--- src/rtl/ram32_fifo_if.sv ---
// ram32_fifo_if: valid/ready bus of ram32_fifo
// master: producer/consumer side drives flush, wr_d, wr_valid, rd_ready
// slave : FIFO side drives wr_ready, rd_d, rd_valid, count, almost_full
interface ram32_fifo_if #(parameter int WIDTH = 8);
  logic             flush;
  logic [WIDTH-1:0] wr_d;
  logic             wr_valid;
  logic             wr_ready;
  logic [WIDTH-1:0] rd_d;
  logic             rd_valid;
  logic             rd_ready;
  logic [5:0]       count;
  logic             almost_full;
  modport master (
    output flush, wr_d, wr_valid, rd_ready,
    input  wr_ready, rd_d, rd_valid, count, almost_full
  );
  modport slave (
    input  flush, wr_d, wr_valid, rd_ready,
    output wr_ready, rd_d, rd_valid, count, almost_full
  );
endinterface

--- src/rtl/ram32_fifo.sv ---
// ram32_fifo: 32-entry first-word-fall-through FIFO on a 32xWIDTH distributed RAM
// clk, rst_n (async active-low), bus: ram32_fifo_if.slave (flush, write and read handshakes,
// count of stored words, almost_full when count >= AF_LEVEL)
module ram32_fifo #(
  parameter int               WIDTH    = 8,
  parameter int               AF_LEVEL = 28,
  parameter logic [WIDTH-1:0] INIT     = '0
) (
  input logic         clk,
  input logic         rst_n,
  ram32_fifo_if.slave bus
);
  // Power-up contents only; reset leaves the array alone.
  logic [WIDTH-1:0] mem [32] = '{default: INIT};
  logic [4:0] wp, rp;
  logic [5:0] count;
  logic       wf, rf;
  assign bus.wr_ready    = rst_n && count != 6'd32;
  assign bus.rd_valid    = count != 6'd0;
  assign bus.count       = count;
  assign bus.almost_full = count >= 6'(AF_LEVEL);
  // Head word falls straight through from the asynchronous read port.
  assign bus.rd_d        = mem[rp];
  assign wf              = bus.wr_valid && bus.wr_ready;
  assign rf              = bus.rd_valid && bus.rd_ready;
  always_ff @(posedge clk or negedge rst_n)
    if (!rst_n) begin
      wp    <= '0;
      rp    <= '0;
      count <= '0;
    end else if (bus.flush) begin
      wp    <= '0;
      rp    <= '0;
      count <= '0;
    end else begin
      if (wf) wp <= wp + 5'd1;
      if (rf) rp <= rp + 5'd1;
      count <= count + 6'(wf) - 6'(rf);
    end
  always_ff @(posedge clk)
    if (wf && !bus.flush) mem[wp] <= bus.wr_d;
endmodule

--- src/flat_wrapper.sv ---
// flat-port wrapper written by rule: the top's interface ports become plain ports
module ram32_fifo_flat 
#(
  parameter int               WIDTH    = 8,
  parameter int               AF_LEVEL = 28,
  parameter logic [WIDTH-1:0] INIT     = '0
)
  (clk, rst_n, bus_flush, bus_wr_d, bus_wr_valid, bus_rd_ready, bus_wr_ready, bus_rd_d, bus_rd_valid, bus_count, bus_almost_full);
  ram32_fifo_if #(.WIDTH(WIDTH)) bus_i ();
  input logic clk;
  input logic rst_n;
  input wire logic [$bits(bus_i.flush)-1:0] bus_flush;
  input wire logic [$bits(bus_i.wr_d)-1:0] bus_wr_d;
  input wire logic [$bits(bus_i.wr_valid)-1:0] bus_wr_valid;
  input wire logic [$bits(bus_i.rd_ready)-1:0] bus_rd_ready;
  output wire logic [$bits(bus_i.wr_ready)-1:0] bus_wr_ready;
  output wire logic [$bits(bus_i.rd_d)-1:0] bus_rd_d;
  output wire logic [$bits(bus_i.rd_valid)-1:0] bus_rd_valid;
  output wire logic [$bits(bus_i.count)-1:0] bus_count;
  output wire logic [$bits(bus_i.almost_full)-1:0] bus_almost_full;
  assign bus_i.flush = bus_flush;
  assign bus_i.wr_d = bus_wr_d;
  assign bus_i.wr_valid = bus_wr_valid;
  assign bus_i.rd_ready = bus_rd_ready;
  assign bus_wr_ready = bus_i.wr_ready;
  assign bus_rd_d = bus_i.rd_d;
  assign bus_rd_valid = bus_i.rd_valid;
  assign bus_count = bus_i.count;
  assign bus_almost_full = bus_i.almost_full;
  ram32_fifo #(.WIDTH(WIDTH), .AF_LEVEL(AF_LEVEL), .INIT(INIT)) u_core (.clk(clk), .rst_n(rst_n), .bus(bus_i));
endmodule
--- config.mk ---
export PLATFORM = asap7
export DESIGN_NAME = ram32_fifo_flat
export DESIGN_NICKNAME = d
export VERILOG_FILES = /design/src/rtl/ram32_fifo_if.sv /design/src/rtl/ram32_fifo.sv /design/src/flat_wrapper.sv
export SDC_FILE = /design/constraint.sdc
export NUM_CORES = 1
export LEC_CHECK = 0
export BUFFER_PORTS_ARGS = -buffer_cell BUFx2_ASAP7_75t_R
export CAP_MARGIN = 15
export CORE_AREA = 1.5 1.5 22.5 22.7
export CORNER = TC
export DETAILED_ROUTE_END_ITERATION = 10
export DIE_AREA = 0 0 24 24.2
export SETUP_SLACK_MARGIN = 30.0
export SLEW_MARGIN = 10
export SYNTH_ARGS = -nofsm -noshare
export SYNTH_HDL_FRONTEND = slang
export SYNTH_SLANG_ARGS = --single-unit
--- constraint.sdc ---
# times in ps, capacitances in fF
create_clock -name clk -period 347 [get_ports clk]
set_input_delay 17.35 -clock clk [delete_from_list [all_inputs] [get_ports clk]]
set_output_delay 17.35 -clock clk [all_outputs]
set_load 5 [all_outputs]
==> results.md, run 1 <==
- Most frequent cells in the layout: DFFHQNx1 (256), NAND2x1 (194), AO21x1 (192), NOR2x1 (96), INVx1 (79)
- Crit path DAT: 411 ps
- Starting density of the core: 0.442
- Crit-path cells: BUFx6f > BUFx12f > NAND2x1 > OA211x2 > OR3x1 > AO33x2 > AO221x1 > BUFx3
- Final Hold Viols: 0
- Outcome: finished, violations left
- Final min period: 428 ps
- Required @ worst endpoint: 330 ps
- Die X: 24 microns
- CTS Buf Count: 35
- Via count: 13600
- Slew Limit Fails: 0
- Area contributors post-synth: DFFHQNx1 (38%), NAND2x1 (9.1%), AO21x1 (8.7%)
- P_leak: 217 nW
- Ports: 30
- Wire length on M2: 1.87 mm
- Root buffer cell: BUFx4
- Hold Crit Class: input port to flip-flop
- Crit path kind: flip-flop to primary output
- YS warnings: 1
- Final wirelength: 4.66 mm
- Detailed Routing Iterations Pass 1: 4
- Largest area contributor in the netlist: DFFHQNx1
- M3 WL: 2.27 mm
- Port Buffers: 29
- Routed Antenna Nets: 0
- Most common cell after layout, fill and taps aside: DFFHQNx1
- Slowest-stage cell, CP: DFFASRHQNx1
- Final clock skew: 7.15 ps
- Nets@finish: 1563
- CTS clock-pin slew for the worst setup and hold paths: 16 ps
- Max-cap violation count: 0
- CTS tree: built
- Final hold slack: 5.32 ps
- Post-Syn Instances: 1493
- Drt drc: 0
- Post-DP HPWL: 3.10 mm
- Setup_tns: -605 ps
- Tightest Pin Transition: 182 ps
- Level count of the clock H-tree: 2
- Area Growth Syn to Fin: 9.50%
- Clock sinks: 272
- CP startpoint kind: flip-flop
- Finish-stage setup viols: 8
- Placer Congestion: 0.590
- Share of cells above drive strength 1: 0.302
- Pin count of the biggest net entering global routing: 44
- Iter 0 DRT Violations: 329
- RSZ-0062 raised after global routing: true
- Core Area: 441 sq um
- CP peak stage delay: 67 ps
- Synth cell types: 38
- Setup slack after layout: -81.3 ps
- Clk buf depth: 3
- Gr usage total: 0.0936
- Avg WL per Cell: 2.69 microns
- GRT overflow: 0
- Die area: 581 sq um
- Worst-path maximum fanout: 11
- First-pass GRT wire length: 6.87 mm
- Yosys reg bits: 272
- PwrDens: 12900 nW/um^2
- Synth top area share: 0.383
- Row count: 78
- Fin crit share: 1.23
- M4 routed WL: 444 microns
- Maximum clock frequency: 2.33 GHz
- Mean Syn Cell Area: 0.131 sq um
- Vias per inst: 7.85
- Sequential fraction of the synthesis area: 0.414
- Mapped cell area: 195 sq um
- Die Ht: 24.2 microns
- Failing checks: setup timing
- Antenna diode count: 0
- Crit end category: primary output
- Max transition margin: 0.430
- Max VDD drop: 3.81 mV
- Skew-Pair Late Insertion Delay: 99 ps
- Vias in the first global route: 11800
- Top Layer Used: M5
## metal layers
metal  up-vias  global-route usage
M7           -                   0
M1        5174                   -
M3         685               0.190
M5           0              0.0148
M4          66              0.0290
M2        7669               0.221
M6           0                   0
## worst max-delay path, delay by kind of cell, from the launching register on
kind / cells / cell delay, ps
AO/OA/AOI/OAI: 3 / 119
buffers and inverters: 3 / 81
flip-flops: 1 / 67
AND/OR/NAND/NOR: 2 / 39
## what timing repair did
item	in CTS	in global routing
endpoints found under the setup margin	10	162
cloned	0	3
hold endpoints to repair	134	4
hold buffers	24	1
pin swaps	6	10
setup buffers	10	5
gates resized for setup	45	53
## registers in the layout (all words and copies together), names as in the netlist
register	count
u_core.bus.count	6
u_core.mem	256
u_core.rp	5
u_core.wp	5
## metrics by stage
stage | utilization | power (mW) | worst slack, ps | instance area [sq um] | std cells
6_report | 0.484 | 2.75 | -81.3 | 214 | 1732
5_1_grt | 0.484 | 2.83 | -91.6 | 214 | 1732
4_1_cts | 0.478 | 2.72 | -78.2 | 211 | 1723
3_5_place_dp | 0.448 | 1.83 | 15.2 | 198 | 1625
3_3_place_gp | 0.448 | 1.83 | 15.0 | 198 | 1625
2_1_floorplan | - | 1.67 | -8.77 | 196 | 1508
## power by group
part / leakage, nW / internal [mW] / switching (mW)
logic: 147 / 0.411 / 0.464
registers: 57.3 / 1.00 / 0.0474
clock network: 12.0 / 0.476 / 0.353
total: 217 / 1.89 / 0.865
## layout make-up
cell class / count / area (sq um)
Multi-Input combinational cell: 983 / 98.4
Inverter: 84 / 3.76
Clock buffer: 59 / 8.79
Timing Repair Buffer: 157 / 16.4
Fill cell: 2259 / 228
Tap cell: 156 / 4.55
Sequential cell: 272 / 80.7
Clock inverter: 5 / 0.365
Tie cell: 16 / 0.700
## Yosys cell counts, drive strengths merged
library cell,number
TIEHI,1
INV,84
NAND2,204
AOI221,26
XNOR2,8
AND4,44
DFFASRHQN,16
OR5,3
BUF,154
OR3,43
AO22,8
DFFHQN,256
AOI211,2
OA211,66
OA22,1
AO221,8
AOI22,3
AND5,5
AOI21,2
OAI21,71
OR4,10
NAND3,2
XOR2,1
NOR2,96
OR2,6
AO33,3
OA21,69
AND2,79
AND3,28
FA,1
AO21,193
## final timing paths
| check | startpoint | endpoint | slack [ps] | cells past startpoint |
|---|---|---|---|---|
| worst max-delay path | u_core.rp[0]$_DFFE_PN0P_ | bus_rd_d[4] | -81 | 8 |
| worst min-delay path | bus_wr_d[7] | u_core.mem[22][7]$_DFFE_PP_ | 5 | 2 |
| worst max register to register | u_core.bus.count[3]$_DFF_PN0_ | u_core.bus.count[4]$_DFF_PN0_ | 12 | 10 |
| worst min register to register | u_core.mem[6][5]$_DFFE_PP_ | u_core.mem[6][5]$_DFFE_PP_ | 51 | 1 |
| max in group asynchronous | rst_n | u_core.rp[1]$_DFFE_PN0P_ | 261 | 7 |
| min in group asynchronous | rst_n | u_core.wp[2]$_DFFE_PN0P_ | 16 | 6 |
## logic make-up after synthesis
logic type	after synthesis	synth area share
adders and majority gates	1	0.00105
other	1	0.000224
and+or+nand+nor	520	0.241
xor gates and xnor gates	9	0.00740
DFF	272	0.414
AOI/OAI and AO/OA	452	0.251
buffers and inverters	238	0.0858
(Power assumes the default switching activity.)
==> run 2: changes to the inputs <==
--- a/config.mk
+++ b/config.mk
@@ -5,13 +5,13 @@
 export SDC_FILE = /design/constraint.sdc
 export NUM_CORES = 1
 export LEC_CHECK = 0
+export ABC_AREA = 1
 export BUFFER_PORTS_ARGS = -buffer_cell BUFx2_ASAP7_75t_R
 export CAP_MARGIN = 15
-export CORE_AREA = 1.5 1.5 22.5 22.7
+export CORE_AREA = 1.5 1.5 23.9 24.1
 export CORNER = TC
 export DETAILED_ROUTE_END_ITERATION = 10
-export DIE_AREA = 0 0 24 24.2
-export SETUP_SLACK_MARGIN = 30.0
+export DIE_AREA = 0 0 25.4 25.6
 export SLEW_MARGIN = 10
 export SYNTH_ARGS = -nofsm -noshare
 export SYNTH_HDL_FRONTEND = slang
==> run 2 against run 1 <==
Effect of this change: the run still ends with setup timing unresolved; maximum frequency increased by 5.7%; critical path depth grew 2; power decreased by 1.1%; core utilization shrank 0.53 points; register-to-register slack lost 4 ps; combinational power barely moved; highest routed layer unchanged.
==> results.md, run 2 <==
- Skew-Pair Late Insertion Delay: 90 ps (-9 ps)
- Slowest-stage cell, CP: DFFASRHQNx1
- Hold Crit Class: input port to flip-flop
- Core Area: 501 sq um (+14%)
- Required @ worst endpoint: 330 ps (about the same)
- Failing checks: setup timing
- Share of cells above drive strength 1: 0.166 (-0.136)
- Adder-Cell Fraction of Synth Area: 0.000915 (-0.000131)
- Slew Limit Fails: 0 (unchanged)
- Critical Path Start: u_core.rp[0]$_DFFE_PN0P_
- Die area: 650 sq um (+12%)
- Clk buf depth: 3 (unchanged)
- Area Growth Syn to Fin: 7.56%
- Placer Congestion: 0.557 (-5.6%)
- Most used cell, CP: OAI21x1
- Reg2Reg Launch Point: u_core.bus.count[2]$_DFF_PN0_
- Biggest register: u_core.mem
- Most common cell after layout, fill and taps aside: AO21x1
- Outcome: finished, violations left
- Fill count: 2491 (+10%)
- Via count: 15100 (+11%)
- Crit-path cells: BUFx6f > INVx8 > BUFx16f > NOR2x1 > OA21x2 > OAI21x1 > AOI21x1 > OAI21x1 > NAND2x1 > BUFx3
- GRT overflow: 0 (unchanged)
- Count leader, synth: AO21x1
- Xor and xnor area share after synthesis: 0.00431 (-0.00308)
- Routed Antenna Nets: 0 (unchanged)
- CTS Buf Count: 18 (-49%)
- Crit path DAT: 388 ps (-23 ps)
- YS warnings: 1 (unchanged)
- Final wirelength: 5.34 mm (+14%)
- CP startpoint kind: flip-flop
- Max-cap violation count: 0 (unchanged)
- Gr usage total: 0.0954 (+0.00177)
- Finish-stage setup viols: 8 (unchanged)
- Final Hold Viols: 0 (unchanged)
- Fin cells: 1921 (+11%)
- Placed Instance Area: 226 sq um (+14%)
- Max reg flops: 256 (unchanged)
- Simple-gate share of the synthesized area: 0.291 (+0.0507)
- CP peak stage delay: 61 ps (-6 ps)
- Final clock skew: 9.28 ps (+2.13 ps)
- Mean Syn Cell Area: 0.129 sq um (-1.3%)
- Final Instance Area: 240 sq um (+12%)
- Setup slack after layout: -58.4 ps (+23.0 ps)
- Max transition margin: 0.316 (-0.114)
- P_leak: 232 nW (+7.3%)
- Synth top cells by count: AO21x1 (294), NAND2x1 (289), DFFHQNx1 (256)
- Crit end category: primary output
- Post-DP HPWL: 3.14 mm (+1.3%)
- Die Ht: 25.6 microns (+5.8%)
- Pin count of the biggest net entering global routing: 56 (+27%)
- Area contributors post-synth: DFFHQNx1 (33%), AO21x1 (12%), NAND2x1 (11%)
- First-pass GRT wire length: 7.77 mm (+13%)
- Most frequent cells in the layout: AO21x1 (294), NAND2x1 (288), DFFHQNx1 (256), NAND3x1 (140), NOR2x1 (136)
- Max VDD drop: 4.25 mV (+11%)
- Tightest Pin Transition: 219 ps (+36.4 ps)
- Row count: 83 (+6.4%)
- Total Power: 2.72 mW (-1.1%)
- Detailed Routing Iterations Pass 1: 4 (unchanged)
- Synth cell types: 33 (-13%)
- Main combinational cell family by area after synthesis: simple AND/OR/NAND/NOR gates
- Avg WL per Cell: 2.78 microns (+3.2%)
- # placed instances: 1849 (+14%)
- HP Start: bus_wr_d[6]
- Pre-CTS WS: 10.8 ps (-4.43 ps)
- Largest registers: u_core.mem: 256 flops, u_core.bus.count: 6 flops
- Die X: 25.4 microns (+5.8%)
- Synth top area share: 0.335 (-0.0480)
- Clock sinks: 272 (unchanged)
- Level count of the clock H-tree: 1 (-1)
- Starting density of the core: 0.445 (+0.00308)
- Antenna diode count: 0 (unchanged)
- Maximum clock frequency: 2.47 GHz (+5.7%)
- Asr flop ratio synth: 0.0588 (unchanged)
- Post-synth top flop: DFFHQNx1
- RSZ-0062 raised after global routing: true
- PwrDens: 11400 nW/um^2 (-12%)
- CTS clock-pin slew for the worst setup and hold paths: 18 ps (+2 ps)
- Final min period: 405 ps (-23.0 ps)
- Root buffer cell: BUFx8
- Fin crit share: 1.17 (-0.0662)
- Port Buffers: 29 (unchanged)
- Iter 0 DRT Violations: 306 (-7.0%)
- Compound-cell area share of the yosys netlist: 0.261 (+0.0101)
- Largest area contributor in the netlist: DFFHQNx1
- Sequential fraction of the synthesis area: 0.362 (-0.0519)
- Vias in the first global route: 13100 (+11%)
- Nets@finish: 1757 (+12%)
- Post-Syn Instances: 1730 (+16%)
- Worst-path maximum fanout: 22 (+11)
- Mapped cell area: 223 sq um (+14%)
- Ports: 30 (unchanged)
- CTS tree: built
- Vias per inst: 7.86 (+0.15%)
- Yosys reg bits: 272 (unchanged)
- Drt drc: 0 (unchanged)
- Crit path kind: flip-flop to primary output
## run 2: metal layers
| metal | track usage | share of wire | wire length, microns |
|---|---|---|---|
| M2 | 0.242 | 0.42 | 2240 |
| M3 | 0.194 | 0.49 | 2600 |
| M4 | 0.0153 | 0.079 | 421 |
| M5 | 0.0102 | 0.014 | 73 |
| M6 | 0 | 0 | 0 |
| M7 | 0 | 0 | 0 |
## run 2: cell families (layout without fill, tap and decap cells)
| group | after synthesis | after routing |
|---|---|---|
| and+or+nand+nor | 620 | 621 |
| AOI/OAI and AO/OA | 574 | 574 |
| DFF | 272 | 272 |
| buffers and inverters | 256 | 265 |
| xor gates and xnor gates | 6 | 6 |
| adders and majority gates | 1 | 1 |
| other | 1 | 16 |
## run 2: stage by stage
stage,util,setup TNS (ps),hold WS (ps)
after floorplan,-,-14.2,-3.81
after global placement,0.451,0,39.1
after detailed placement,0.451,0,39.4
after CTS,0.474,-401,1.52
after global routing,0.479,-518,2.06
final,0.479,-418,5.46
## run 2: critical path, delay by kind of cell, from the launching register on
kind	cells	cell delay [ps]
flip-flops	1	61
AND/OR/NAND/NOR	2	36
buffers and inverters	4	89
AO/OA/AOI/OAI	4	81
## run 2: where the power goes
group / internal, mW / switching, mW / total (mW) / leakage, nW
clock: 0.471 / 0.354 / 0.825 / 12.3
sequential: 0.988 / 0.0323 / 1.02 / 57.3
combinational: 0.360 / 0.519 / 0.879 / 163
## run 2: final timing paths
path	to	cells past startpoint	slack [ps]
worst max register to register	u_core.mem[31][4]$_DFFE_PP_	9	8
min in group asynchronous	u_core.bus.count[3]$_DFF_PN0_	6	12
worst max-delay path	bus_rd_d[7]	10	-58
max in group asynchronous	u_core.wp[4]$_DFFE_PN0P_	6	307
worst min register to register	u_core.mem[25][2]$_DFFE_PP_	2	62
worst min-delay path	u_core.mem[22][6]$_DFFE_PP_	2	5
## run 2: timing repair
action                                  in CTS  in global routing
hold buffers                                20                  0
endpoints found under the setup margin       8                 52
pin swaps                                   12                 30
hold endpoints to repair                    57                  0
gates cloned                                 5                  6
gates resized for setup                     32                 13
setup buffers                                3                  6
## run 2: layout make-up
class	instances	area (sq um)	share of cell area
multi-input combinational	1202	125	0.521
inverter	91	4.23	0.0176
sequential	272	80.7	0.336
tie	16	0.700	0.00292
timing repair buffer	142	16.3	0.0679
tap	166	4.84	0.0202
clock buffer	29	7.73	0.0322
clock inverter	3	0.467	0.00194
==> run 3: changes to the inputs <==
--- a/config.mk
+++ b/config.mk
@@ -6,12 +6,13 @@
 export NUM_CORES = 1
 export LEC_CHECK = 0
 export ABC_AREA = 1
-export BUFFER_PORTS_ARGS = -buffer_cell BUFx2_ASAP7_75t_R
 export CAP_MARGIN = 15
-export CORE_AREA = 1.5 1.5 23.9 24.1
+export CORE_AREA = 1.5 1.5 22.8 23
 export CORNER = TC
 export DETAILED_ROUTE_END_ITERATION = 10
-export DIE_AREA = 0 0 25.4 25.6
+export DIE_AREA = 0 0 24.3 24.5
+export DONT_BUFFER_PORTS = 1
+export PLACE_DENSITY = 0.69
 export SLEW_MARGIN = 10
 export SYNTH_ARGS = -nofsm -noshare
 export SYNTH_HDL_FRONTEND = slang
==> run 3 against run 2 <==
Effect of this change: the flow still finishes with violations (setup timing); via count fell by 2.3%; core utilization rose by 3.7 points; hold slack got worse by 1.2 ps; global-route usage barely moved; register-to-register slack got worse by 2 ps; cell count fell by 2.3%; maximum frequency rose by 0.28%; sequential power barely moved; count of clock-buffer cells in the layout fell by 2; routed wire length fell by 10%; combinational power fell by 9.3%; flip-flop and latch count did not move; highest routed layer unchanged.
==> results.md, run 3 (synthesis gave the netlist of run 2 again) <==
- Outcome: finished, violations left
- Failing checks: setup timing
- Antenna diode count: 0 (unchanged)
- Max VDD drop: 4.88 mV (+15%)
- Fill count: 2244 (-9.9%)
- Multi-input logic area: 125 sq um (about the same)
- Global Route M3 Usage: 0.210 (+0.0161)
- Fin crit share: 1.16 (-0.00324)
- P_leak: 223 nW (-3.9%)
- CP startpoint kind: flip-flop
- Maximum clock frequency: 2.47 GHz (+0.28%)
- Max reg flops: 256 (unchanged)
- Crit path kind: flip-flop to primary output
- Pre-CTS WS: 6.93 ps (-3.87 ps)
- Clk buf depth: 3 (unchanged)
- Skew-Pair Late Insertion Delay: 90 ps (about the same)
- Starting density of the core: 0.492 (+0.0463)
- Largest registers: u_core.mem: 256 flops, u_core.bus.count: 6 flops
- Final Instance Area: 234 sq um (-2.4%)
- Required @ worst endpoint: 330 ps (about the same)
- CP peak stage delay: 60 ps (about the same)
- Sw Pwr: 0.861 mW (-4.9%)
- # placed instances: 1803 (-2.5%)
- First-pass GRT wire length: 7.28 mm (-6.4%)
- CTS Buf Count: 17 (-1)
- Vias in the first global route: 13100 (-0.14%)
- Core Util, Final: 0.516 (+0.0371)
- Level count of the clock H-tree: 1 (unchanged)
- Die Ht: 24.5 microns (-4.3%)
- Final Hold Viols: 0 (unchanged)
- Gr usage total: 0.0951 (-0.000338)
- Most common cell after layout, fill and taps aside: AO21x1
- CTS tree: built
- M3 WL: 2.47 mm (-5.1%)
- Seq pwr share: 0.404 (+0.030)
- Int Power: 1.66 mW (-8.5%)
- Crit-path cells: BUFx6f > INVx4 > BUFx24 > NOR2x1 > OA21x2 > OAI21x1 > AOI21x1 > OAI21x1 > NAND2x2
- CTS clock-pin slew for the worst setup and hold paths: 22 ps (+4 ps)
- Worst-path maximum fanout: 63 (+190%)
- Area Growth Syn to Fin: 4.99%
- Max transition margin: 0.290 (-0.0261)
- PwrDens: 10800 nW/um^2 (-5.0%)
- Crit end category: primary output
- Placer Congestion: 0.549 (-1.3%)
- Finish-stage setup viols: 8 (unchanged)
- Vias per inst: 7.86 (about the same)
- Die X: 24.3 microns (-4.3%)
- Clock sinks: 272 (unchanged)
- Fin cells: 1877 (-2.3%)
- Root buffer cell: BUFx8
- Row count: 79 (-4.8%)
- Ports: 30 (unchanged)
- Total Power: 2.53 mW (-7.3%)
- Clock power share: 0.281 (-0.022)
- Final clock skew: 10.0 ps (+0.724 ps)
- Die area: 595 sq um (-8.4%)
- Biggest register: u_core.mem
- Iter 0 DRT Violations: 298 (-2.6%)
- Net Sw Frac: 0.341 (+0.00862)
- Nets@finish: 1723 (-1.9%)
- Routing usage on M4: 0.0161 (+0.000871)
- Detailed Routing Iterations Pass 1: 4 (unchanged)
- Setup slack after layout: -57.2 ps (+1.13 ps)
- Reg area: 80.7 sq um (unchanged)
- Pin count of the biggest net entering global routing: 72 (+29%)
- Core Area: 454 sq um (-9.4%)
- Combinational power share: 0.316 (-0.007)
- GRT overflow: 0 (unchanged)
- Final min period: 404 ps (-1.13 ps)
- Max-cap violation count: 0 (unchanged)
- Avg WL per Cell: 2.56 microns (-7.9%)
- Drt drc: 0 (unchanged)
- Via count: 14800 (-2.3%)
- Crit path DAT: 387 ps (about the same)
- Wire length on M2: 1.83 mm (-18%)
- Final hold slack: 4.30 ps (-1.16 ps)
- M4 routed WL: 436 microns (+3.6%)
- Share of cells above drive strength 1: 0.150 (-0.0163)
- Routed Antenna Nets: 0 (unchanged)
- Hold Crit Class: input port to flip-flop
- Placed Instance Area: 222 sq um (-1.5%)
- Final wirelength: 4.80 mm (-10%)
- Setup_tns: -374 ps (+44.5 ps)
- Slowest-stage cell, CP: DFFASRHQNx1
- Port Buffers: 0 (-100%)
- Most used cell, CP: OAI21x1
- Slew Limit Fails: 0 (unchanged)
- GR Layer Usage M2: 0.221 (-0.0207)
- Post-DP HPWL: 2.85 mm (-9.3%)
- RSZ-0062 raised after global routing: true
- Gr busiest metal: M2
- Most frequent cells in the layout: AO21x1 (294), NAND2x1 (282), DFFHQNx1 (256), NAND3x1 (140), NOR2x1 (139)
- Tightest Pin Transition: 227 ps (+8.36 ps)
-- run 3: critical path: cells and delay by family (launching register included) --
family | cells | cell delay [ps]
AOI/OAI and AO/OA | 4 | 87
buffers and inverters | 3 | 76
DFF | 1 | 60
and+or+nand+nor | 2 | 44
-- run 3: final cells by class --
class	instances	area share
Tie cell	16	0.00299
Tap cell	158	0.0197
Clock buffer	27	0.0266
Inverter	91	0.0178
Sequential cell	272	0.345
Multi-Input combinational cell	1202	0.534
Clock inverter	2	0.00199
Timing Repair Buffer	109	0.0523
-- run 3: final timing paths --
path                                                    start                           to  slack [ps]  cells past startpoint
max in group asynchronous                               rst_n     u_core.wp[2]$_DFFE_PN0P_         304                      6
min in group asynchronous                               rst_n     u_core.wp[0]$_DFFE_PN0P_          13                      6
worst max register to register  u_core.bus.count[3]$_DFF_PN0_  u_core.mem[30][2]$_DFFE_PP_           6                     11
worst min-delay path                              bus_wr_d[6]  u_core.mem[12][6]$_DFFE_PP_           4                      4
worst min register to register     u_core.mem[7][5]$_DFFE_PP_   u_core.mem[7][5]$_DFFE_PP_          62                      2
worst max-delay path                 u_core.rp[0]$_DFFE_PN0P_                  bus_rd_d[7]         -57                      9
-- run 3: what timing repair did --
item / in CTS / in global routing
gates cloned: 2 / 2
hold endpoints to repair: 261 / 1
setup buffers: 3 / 5
setup endpoints to repair: 8 / 177
pin swaps: 6 / 11
hold buffers: 33 / 1
resized for setup: 20 / 10
-- run 3: power by group through the flow --
stage / clock [mW] / sequential [mW] / combinational (mW)
after floorplan: 0 / 1.05 / 0.655
after global placement: 0 / 1.05 / 0.722
after detailed placement: 0 / 1.05 / 0.725
after CTS: 0.711 / 1.02 / 0.794
after global routing: 0.737 / 1.02 / 0.833
final: 0.709 / 1.02 / 0.797
-- run 3: routing by layer --
layer | part of all wire | up-vias
M1 | - | 5653
M2 | 0.38 | 8245
M3 | 0.51 | 793
M4 | 0.091 | 65
M5 | 0.014 | 0
M6 | 0 | 0
M7 | 0 | -
